<file path="config.mk">
export PLATFORM = ihp-sg13g2
export DESIGN_NAME = wr_valid_gen
export DESIGN_NICKNAME = d
export VERILOG_FILES = /design/src/rtl/wr_valid_gen_pkg.sv /design/src/rtl/wr_valid_gen.sv
export SDC_FILE = /design/constraint.sdc
export NUM_CORES = 1
export LEC_CHECK = 0
export ABC_CLOCK_PERIOD_IN_PS = 1180
export BUFFER_PORTS_ARGS = -buffer_cell sg13g2_buf_2
export CORE_AREA = 25 25 88 91
export DETAILED_ROUTE_END_ITERATION = 6
export DIE_AREA = 0 0 113 116
export HOLD_SLACK_MARGIN = 0.12
export PLACE_DENSITY = 0.69
export SYNTH_ARGS = -nofsm -noshare
export SYNTH_HDL_FRONTEND = slang
export SYNTH_SLANG_ARGS = --single-unit
</file>
<file path="constraint.sdc">
create_clock -name wr_clk -period 1.18 [get_ports wr_clk]
set_input_delay 0.059 -clock wr_clk [delete_from_list [all_inputs] [get_ports wr_clk]]
set_output_delay 0.059 -clock wr_clk [all_outputs]
set_load 0.03 [all_outputs]
</file>
<file path="src/rtl/wr_valid_gen_pkg.sv">
// Shared definitions for the FIFO write/read stimulus generators:
// state encodings and default FIFO geometry.
package wr_valid_gen_pkg;

  localparam int unsigned DEF_FIFO_DEPTH    = 8;
  localparam int unsigned DEF_COUNTER_WIDTH = 3;
  localparam int unsigned GAP_CNT_WIDTH     = 8;

  typedef enum logic [1:0] {
    ST_IDLE  = 2'd0,
    ST_BURST = 2'd1,
    ST_GAP   = 2'd2
  } state_t;

endpackage

</file>
<file path="src/rtl/wr_valid_gen.sv">
// Write-side FIFO stimulus generator: bursts of FIFO_DEPTH writes with an
// incrementing payload, stalling on full, separated by a fixed idle gap.
//
//   state | meaning
//   IDLE  | waiting for enable to start a burst
//   BURST | offering writes until FIFO_DEPTH have been accepted
//   GAP   | GAP_CYCLES idle cycles, then burst again or go idle
module wr_valid_gen
  import wr_valid_gen_pkg::*;
#(
  parameter int unsigned FIFO_DEPTH    = DEF_FIFO_DEPTH,
  parameter int unsigned COUNTER_WIDTH = DEF_COUNTER_WIDTH,
  parameter int unsigned DATA_WIDTH    = 8,
  parameter int unsigned GAP_CYCLES    = 4
) (
  input  logic                  wr_clk,
  input  logic                  reset,
  input  logic                  enable,
  input  logic                  full,
  output logic                  wr_valid,
  output logic [DATA_WIDTH-1:0] wr_data,
  output logic                  wr_accept,
  output logic                  burst_done
);

  localparam logic [COUNTER_WIDTH-1:0] BURST_LAST = COUNTER_WIDTH'(FIFO_DEPTH - 1);
  localparam logic [GAP_CNT_WIDTH-1:0] GAP_LAST   = GAP_CNT_WIDTH'(GAP_CYCLES - 1);

  state_t                     r_state;
  state_t                     w_state_nxt;
  logic [COUNTER_WIDTH-1:0]   r_burst_cnt;
  logic [GAP_CNT_WIDTH-1:0]   r_gap_cnt;
  logic [DATA_WIDTH-1:0]      r_wr_data;
  logic                       r_wr_valid;
  logic                       r_burst_done;
  logic                       w_accept;
  logic                       w_burst_term;
  logic                       w_gap_term;

  assign w_accept     = r_wr_valid & ~full;
  assign w_burst_term = w_accept && (r_burst_cnt == BURST_LAST);
  assign w_gap_term   = (r_gap_cnt == GAP_LAST);

  always_comb begin
    w_state_nxt = r_state;
    case (r_state)
      ST_IDLE:  if (enable)       w_state_nxt = ST_BURST;
      ST_BURST: if (w_burst_term) w_state_nxt = ST_GAP;
      ST_GAP:   if (w_gap_term)   w_state_nxt = enable ? ST_BURST : ST_IDLE;
      default:                    w_state_nxt = ST_IDLE;
    endcase
  end

  always_ff @(posedge wr_clk) begin
    if (!reset) begin
      r_state      <= ST_IDLE;
      r_wr_valid   <= 1'b0;
      r_burst_done <= 1'b0;
      r_burst_cnt  <= '0;
      r_gap_cnt    <= '0;
      r_wr_data    <= '0;
    end else begin
      r_state      <= w_state_nxt;
      r_wr_valid   <= (w_state_nxt == ST_BURST);
      r_burst_done <= w_burst_term;
      if (w_accept) begin
        r_burst_cnt <= r_burst_cnt + 1'b1;
        r_wr_data   <= r_wr_data + 1'b1;
      end
      // Counts only while staying in GAP, so every entry starts from zero.
      if ((r_state == ST_GAP) && (w_state_nxt == ST_GAP))
        r_gap_cnt <= r_gap_cnt + 1'b1;
      else
        r_gap_cnt <= '0;
    end
  end

  assign wr_valid   = r_wr_valid;
  assign wr_data    = r_wr_data;
  assign wr_accept  = w_accept;
  assign burst_done = r_burst_done;

endmodule
</file>
==> results of run 1 <==
[worst max-delay path, cell delays in order (launching register included)]
cell	delay (ns)
dfrbpq_1	0.23
nand2b_1	0.24
nor4_1	0.24
xor2_1	0.14
and2_1	0.10
[flip-flops by register name (all words and copies together) (netlist names)]
| register | cells |
|---|---|
| wr_valid | 1 |
| r_gap_cnt | 8 |
| r_state | 1 |
| r_burst_cnt | 3 |
| burst_done | 1 |
| wr_data | 8 |
[metrics by stage]
step	instances	instance area, um^2	power [W]	utilization [%]
after floorplan	119	2030	0.00108	-
after global placement	134	2140	0.00110	53.4
after detailed placement	134	2140	0.00110	53.4
after CTS	143	2230	0.00134	55.7
after global routing	143	2230	0.00138	55.7
final	143	2230	0.00133	55.7
[final cells by class]
type / count / area [um^2]
Clock buffer: 5 / 45.4
Tie cell: 22 / 160
Clock inverter: 2 / 10.9
Inverter: 5 / 32.7
Multi-Input combinational cell: 67 / 715
Fill cell: 221 / 1780
Sequential cell: 22 / 1080
Timing Repair Buffer: 20 / 191
[synth_stat cells (2+ instances only)]
cell and number:
nand3_1 5, xnor2_1 11, or4_1 2, nor3_1 2, inv_1 4, dfrbpq_1 22, nand2_1 7, nor2_1 9
nand4_1 5, xor2_1 7, and2_1 11, nor4_1 2, and4_1 2
[cells in the final DEF, fill, tap and decap left out]
cell type,n
dfrbpq_1,22
tiehi,22
buf_2,20
xnor2_1,11
and2_1,11
nor2_1,9
nand2_1,7
xor2_1,7
inv_1,6
nand4_1,5
nand3_1,5
buf_1,3
or4_1,2
and4_1,2
nor3_1,2
nor4_1,2
dlygate4sd3_1,2
nand2b_1,1
inv_4,1
a21o_1,1
o21ai_1,1
nor2b_1,1
[layer usage]
metal / vias to the layer above / global-route usage [%]
Metal3: 4 / 5.01
Metal1: 406 / -
Metal2: 314 / 7.91
Metal4: 0 / 0
Metal5: - / 0
[kinds of logic (layout without fill, tap and decap cells)]
| kind of cell | count (synthesis) | in the layout | share of synthesized area (%) |
|---|---|---|---|
| other | 1 | 22 | 0.386 |
| flip-flops | 22 | 22 | 57.4 |
| AO/OA/AOI/OAI | 2 | 2 | 1.16 |
| buffers and inverters | 8 | 32 | 4.15 |
| AND/OR/NAND/NOR | 47 | 47 | 23.0 |
| XOR/XNOR | 18 | 18 | 13.9 |
[worst paths after layout]
| check | start | cells after the start | slack, ns | endpoint |
|---|---|---|---|---|
| min reg2reg | r_gap_cnt[0]$_SDFF_PN0_ | 1 | 0.32 | r_gap_cnt[0]$_SDFF_PN0_ |
| max reg2reg | wr_valid$_SDFF_PN0_ | 4 | 0.11 | wr_data[5]$_SDFFE_PN0P_ |
| min | full | 5 | 0.29 | wr_data[2]$_SDFFE_PN0P_ |
| max | wr_valid$_SDFF_PN0_ | 4 | 0.11 | wr_data[5]$_SDFFE_PN0P_ |
[repair_timing]
| item | in CTS | in global routing |
|---|---|---|
| hold buffers | 2 | 0 |
| resized for setup | 0 | 0 |
| endpoints found under the hold margin | 4 | 0 |
[power breakdown]
part           switching (W)   total, W  internal, W
combinational      0.0000372  0.0000615    0.0000243
clock               0.000154   0.000244    0.0000897
sequential        0.00000821    0.00102      0.00101
==> results_dict.tcl, run 1 <==
set metrics [dict create \
    cts.sinks 22 \
    drt_iter0_markers 42 \
    wl_per_cell_um 18.3 \
    place_ws_ns 0.145 \
    drive_gt1_share_pct 14.7 \
    drv_fanout 0 \
    diodes 0 \
    synth.ff_latch_count 22 \
    yosys.cell_types.count 22 \
    hold_ws_ns 0.294 \
    final.setup.worst_slack_ns 0.112 \
    initial_core_util_pct 46.8 \
    cts_tree "built" \
    syn_inst 98 \
    cts-root-buf "buf_2" \
    syn-mean-instance-area_um2 19.2 \
    synth_ff_type "dfrbpq_1" \
    dr_total_vias 724 \
    slew_headroom_pct 90.4 \
    die_h_um 116 \
    die_w_um 113 \
    top_layer "Metal4" \
    io_pins 15 \
    drc 0 \
    io_buffers 14 \
    hp-class "in -> reg" \
    dr_wl_metal3_mm 1.11 \
    min_period_ns 1.07 \
    cp-start-kind "flop" \
    path_clk_slew_ns 0.07 \
    grt_pass1_wl_mm 4.45 \
    grt_pass1_vias 766 \
    critPathMaxFanout 7 \
    fin_tns_setup_ns 0 \
    clock.fmax_mhz 936 \
    area_delta_synth_final_pct 18.8 \
    drv_cap 0 \
    cp.required_ns 1.26 \
    metal2_length_mm 1.50 \
    tightest_slew_ns 0.240 \
    htree_levels 2 \
    grt_antenna_before_repair 0 \
    ys_seq_area_share_pct 57.4 \
    via_per_inst 5.06 \
    synth_area_mm2 0.00188 \
    worstSkewPairLatency_ns 0.20 \
    setup-violations-final 0 \
    postCtsSetupBuffers 0 \
    grt_max_degree 8 \
    rsz0062_at_grt "false" \
    yosysWarnings 1 \
    leakagePower_nw 120 \
    status "finished, final reports clean" \
    place.gp.congestion 0.480 \
    numCtsBuffers 5 \
    crit_arrival_ns 1.15 \
    wl_metal4_um 11 \
    gr-total-overflow 0 \
    core_area_mm2 0.00401 \
    rows 17 \
    peakVddDrop_mv 2.70 \
    critPathCaptureType "flop" \
    worstSetupPathType "reg -> reg" \
    clock_skew_ns 0.00790 \
    layout_worst_path_cycle_share_pct 90.5 \
    hold_violations 0 \
    grt_usage_pct 3.16 \
    synth.area.top_cells "dfrbpq_1 (57%), xnor2_1 (8.5%), xor2_1 (5.4%)" \
    taps 0 \
    hpwl_mm 2.05 \
    wirelength_mm 2.62 \
    nets 147 \
    dr.pass1.iters 4 \
    slew_violations 0 \
    postRouteAntennaNets 0 \
    clockBufferDepth 2 \
    power.density_mw_per_mm2 595 \
    synth.top_cell.area_share_pct 57.4 \
    synth_top_cell_by_area "dfrbpq_1" \
    die_area_mm2 0.0131 \
]
(Power assumes the default switching activity.)
==> run 2, diff against run 1 <==
ABC_CLOCK_PERIOD_IN_PS = 1400   (was 1180)
MAX_ROUTING_LAYER = Metal4   (was not set)
clock period = 1.4 ns   (was 1.18 ns; I/O delays follow)
==> run 2 against run 1 <==
  * Total power shrank 16%
  * Critical endpoint is now wr_data[7]$_SDFFE_PN0P_
  * Setup slack gained 0.17 ns
  * Utilization shrank 0.23 points
  * Global-route usage grew 1.4 points
  * Register-to-register slack gained 0.17 ns
  * Clock power shrank 15%
==> results_dict.tcl, run 2 (synthesis results as in run 1) <==
set metrics [dict create \
    status "finished, final reports clean" \
    dr_total_vias 734 \
    numCtsBuffers 5 \
    nets 146 \
    die_area_mm2 0.0131 \
    fin_total_pwr_w 0.00112 \
    drv_cap 0 \
    rows 17 \
    min_period_ns 1.12 \
    drc 0 \
    clock.fmax_mhz 895 \
    cts.sinks 22 \
    cts_tree "built" \
    hold_violations 0 \
    fin_tns_setup_ns 0 \
    gr-total-overflow 0 \
    wirelength_mm 2.90 \
    worstSkewPairLatency_ns 0.20 \
    crit_arrival_ns 1.20 \
    die_h_um 116 \
    nFillCells 219 \
    metal2_length_mm 1.71 \
    io_buffers 14 \
    place.gp.congestion 0.589 \
    critPathMaxFanout 8 \
    rsz0062_at_grt "false" \
    slowest_delay_ns 0.27 \
    initial_core_util_pct 46.8 \
    layout_worst_path_cycle_share_pct 79.9 \
    cp.required_ns 1.48 \
    dr_wl_metal3_mm 1.17 \
    dr.pass1.iters 4 \
    finalNonFillerCells 142 \
    slew_violations 0 \
    die_w_um 113 \
    leakagePower_nw 122 \
    critPathCaptureType "flop" \
    peakVddDrop_mv 2.54 \
    clock_skew_ns 0.00839 \
    drive_gt1_share_pct 14.1 \
    hold_depth 4 \
    hp-start "full" \
    postRouteAntennaNets 0 \
    taps 0 \
    worstSetupPathType "reg -> reg" \
    power.density_mw_per_mm2 504 \
    clockBufferDepth 2 \
    wl_metal4_um 10 \
    drt_iter0_markers 44 \
    hold_ws_ns 0.312 \
    cts-root-buf "buf_2" \
    worst_path_max_delay_cell "nand2b_1" \
    hpwl_mm 2.20 \
    crit_chain "nand2b_1 > nor4_1 > xor2_1 > and2_1" \
    tightest_slew_ns 0.282 \
    grt_pass1_wl_mm 4.67 \
    path_clk_slew_ns 0.07 \
    grt_usage_pct 4.61 \
    hp-class "in -> reg" \
    grt_max_degree 9 \
    cp-start-kind "flop" \
    wl_per_cell_um 20.4 \
    dp.cells 133 \
    area_delta_synth_final_pct 18.4 \
    layout_common_cells "dfrbpq_1 (22), tiehi (22), buf_2 (19)" \
    core_area_mm2 0.00401 \
    setup-violations-final 0 \
    htree_levels 2 \
    r2r-start "wr_valid$_SDFF_PN0_" \
    io_pins 15 \
    drv_fanout 0 \
    via_per_inst 5.17 \
    critPathLaunch "wr_valid$_SDFF_PN0_" \
    slew_headroom_pct 88.7 \
    utilization_pct 55.4 \
    rr_worst_depth 4 \
    diodes 0 \
    grt_pass1_vias 757 \
    grt_antenna_before_repair 0 \
]
[run 2: layer usage]
metal	up-vias	GRT usage [%]	part of all wire (%)
Metal5	-	-	0
Metal4	0	0	0.35
Metal1	403	-	-
Metal3	4	4.93	40
Metal2	327	8.83	59
[run 2: timing repair]
action                    CTS  global route
setup buffers               0             0
hold endpoints to repair    2             0
hold buffers                2             0
resized for setup           0             0
[run 2: path summary, 6_finish.rpt]
check,endpoint,slack (ns)
setup reg to reg,wr_data[7]$_SDFFE_PN0P_,0.28
hold / removal,r_burst_cnt[0]$_SDFFE_PN0P_,0.31
setup / recovery,wr_data[7]$_SDFFE_PN0P_,0.28
hold reg to reg,r_gap_cnt[0]$_SDFF_PN0_,0.32
[run 2: report_power, final]
group,total (W),switching [W],internal [W]
sequential,0.000862,0.00000701,0.000855
clock,0.000207,0.000131,0.0000757
combinational,0.0000524,0.0000325,0.0000199
total,0.00112,0.000171,0.000951
[run 2: cell type report]
type                            count  area (um^2)  share of cell area, %
Inverter                            5         32.7                   1.47
Timing Repair Buffer               19          181                   8.16
Clock inverter                      2         10.9                  0.490
Sequential cell                    22         1080                   48.5
Multi-Input combinational cell     67          715                   32.2
Clock buffer                        5         45.4                   2.04
Tie cell                           22          160                   7.18
[run 2: worst max-delay path, delay by kind of cell, from the launching register on]
family | cells | cell delay (ns)
xor+xnor | 1 | 0.16
simple gates | 3 | 0.61
flops | 1 | 0.23
[run 2: metrics by stage]
stage,cell area (um^2),setup WS (ns)
finish,2220,0.282
global route,2220,0.207
CTS,2220,0.273
detailed placement,2130,0.309
global placement,2130,0.336
floorplan,2030,0.415
==> run 3, diff against run 2 <==
ABC_CLOCK_PERIOD_IN_PS = 1000   (was 1400)
PLACE_DENSITY = 0.71   (was 0.69)
clock period = 1 ns   (was 1.4 ns; I/O delays follow)
==> run 3 against run 2 <==
  * Sequential power increased by 39%
  * Sequential cell count unchanged
  * Setup slack got worse by 0.22 ns
  * Design area increased by 3.2%
  * Global-route usage decreased by 0.33 points
  * Utilization increased by 1.8 points
  * Largest power group unchanged
  * Worst hold slack got worse by 0.062 ns
  * Wire length decreased by 1.3%
  * Combinational power increased by 57%
  * Count of clock-buffer cells in the layout unchanged
  * Critical path type unchanged
  * Sequential share of layout area decreased by 1.4 points
  * Maximum frequency increased by 19%
==> results_dict.tcl, run 3 (synthesis results as in run 1) <==
set metrics [dict create \
    hpwl_mm 2.21 \
    final-seq-area_mm2 0.00108 \
    drive_gt1_share_pct 18.2 \
    crit_chain "nand2_1 > nor4_1 > xor2_1 > and2_1" \
    dr_wl_metal3_mm 1.19 \
    postRouteAntennaNets 0 \
    dr_total_vias 753 \
    metal2_length_mm 1.60 \
    cp-start-kind "flop" \
    dp.cells 138 \
    hp-class "in -> reg" \
    critPathMaxFanout 5 \
    via_per_inst 5.09 \
    place.gp.congestion 0.602 \
    dr.pass1.iters 4 \
    cp.required_ns 1.08 \
    tightest_slew_ns 0.181 \
    leakagePower_nw 115 \
    grt_pass1_wl_mm 4.41 \
    worstSetupPathType "reg -> reg" \
    die_area_mm2 0.0131 \
    hold_depth 5 \
    numCtsBuffers 5 \
    wl_per_cell_um 19.3 \
    critPathCaptureType "flop" \
    clockBufferDepth 2 \
    finalNonFillerCells 148 \
    status "finished, final reports clean" \
    taps 0 \
    initial_core_util_pct 46.8 \
    cts-root-buf "buf_2" \
    grt_antenna_before_repair 0 \
    worst_path_max_delay_cell "dfrbpq_1" \
    hold_end "wr_data[2]$_SDFFE_PN0P_" \
    htree_levels 2 \
    die_h_um 116 \
    io_pins 15 \
    power.density_mw_per_mm2 687 \
    clock.fmax_mhz 1070 \
    drt_iter0_markers 35 \
    hold_violations 0 \
    drv_cap 0 \
    nets 152 \
    slew_headroom_pct 92.8 \
    gr-total-overflow 0 \
    drv_fanout 0 \
    multiInputGateArea_um2 737 \
    io_buffers 14 \
    layout_worst_path_cycle_share_pct 93.8 \
    crit_arrival_ns 1.01 \
    area_delta_synth_final_pct 22.1 \
    grt_max_degree 8 \
    r2r-start "wr_data[1]$_SDFFE_PN0P_" \
    peakVddDrop_mv 4.77 \
    grt_pass1_vias 752 \
    timing.rr.end "wr_data[7]$_SDFFE_PN0P_" \
    hp-start "full" \
    layout_common_cells "tiehi (22), dfrbpq_1 (21), buf_2 (21)" \
    worstSkewPairLatency_ns 0.19 \
    cts.sinks 22 \
    die_w_um 113 \
    nFillCells 232 \
    final_common_cell "tiehi" \
    core_area_mm2 0.00401 \
    clock_skew_ns 0.00549 \
    fin_total_pwr_w 0.00158 \
    path_clk_slew_ns 0.07 \
    grt_usage_pct 4.28 \
    min_period_ns 0.938 \
    setup-violations-final 0 \
    wirelength_mm 2.86 \
    rrSetupSlack_ns 0.06 \
    diodes 0 \
    cts_tree "built" \
    rows 17 \
    rr_worst_depth 4 \
    slowest_delay_ns 0.23 \
    slew_violations 0 \
    wl_metal4_um 71 \
    drc 0 \
]
-- run 3: area by class of cell --
cell class	instances	share of cell area (%)
flip-flops and latches	22	47.1
multi-input cells	67	32.1
repair buffers	25	9.97
tie cells	22	6.96
clock buffers	5	1.98
inverters	5	1.42
clock inverters	2	0.475
-- run 3: worst max path at each step --
stage	cells after the start	end	start
2_1_floorplan	6	r_state[1]$_SDFF_PN0_	wr_valid$_SDFF_PN0_
3_3_place_gp	5	r_state[1]$_SDFF_PN0_	r_gap_cnt[3]$_SDFF_PN0_
3_5_place_dp	5	r_gap_cnt[1]$_SDFF_PN0_	r_gap_cnt[3]$_SDFF_PN0_
4_1_cts	4	wr_data[5]$_SDFFE_PN0P_	wr_valid$_SDFF_PN0_
5_1_grt	4	wr_data[7]$_SDFFE_PN0P_	wr_data[1]$_SDFFE_PN0P_
6_report	4	wr_data[7]$_SDFFE_PN0P_	wr_data[1]$_SDFFE_PN0P_
-- run 3: metal layers --
metal	part of all wire, %	vias up	GRT usage [%]
Metal1	-	416	-
Metal2	56	320	7.95
Metal3	42	17	4.76
Metal4	2.5	0	0
Metal5	0	-	-
-- run 3: where the power goes --
group	switching [W]	internal [W]
clock	0.000184	0.000106
sequential	0.00000597	0.00120
combinational	0.0000504	0.0000318
-- run 3: stage by stage --
stage	hold WS, ns	area, um^2	TNS (ns)	worst slack [ns]	util, %
after floorplan	0.137	2030	0	0.0155	-
after global placement	0.251	2170	0	0.0450	54.1
after detailed placement	0.253	2170	0	0.0124	54.1
after CTS	0.275	2260	0	0.00767	56.4
after global routing	0.233	2290	-0.0357	-0.0170	57.2
final	0.250	2290	0	0.0620	57.2
-- run 3: repair_timing --
action / 4_1_cts / 5_1_grt
pin swaps: 0 / 2
endpoints found under the hold margin: 3 / 0
hold buffers: 2 / 0
setup endpoints to repair: 2 / 12
resized for setup: 1 / 6
setup buffers: 0 / 1
-- run 3: critical path, delay by kind of cell (launching register included) --
family        cells  cell delay, ns
xor+xnor          1            0.14
flops             1            0.23
simple gates      3            0.45
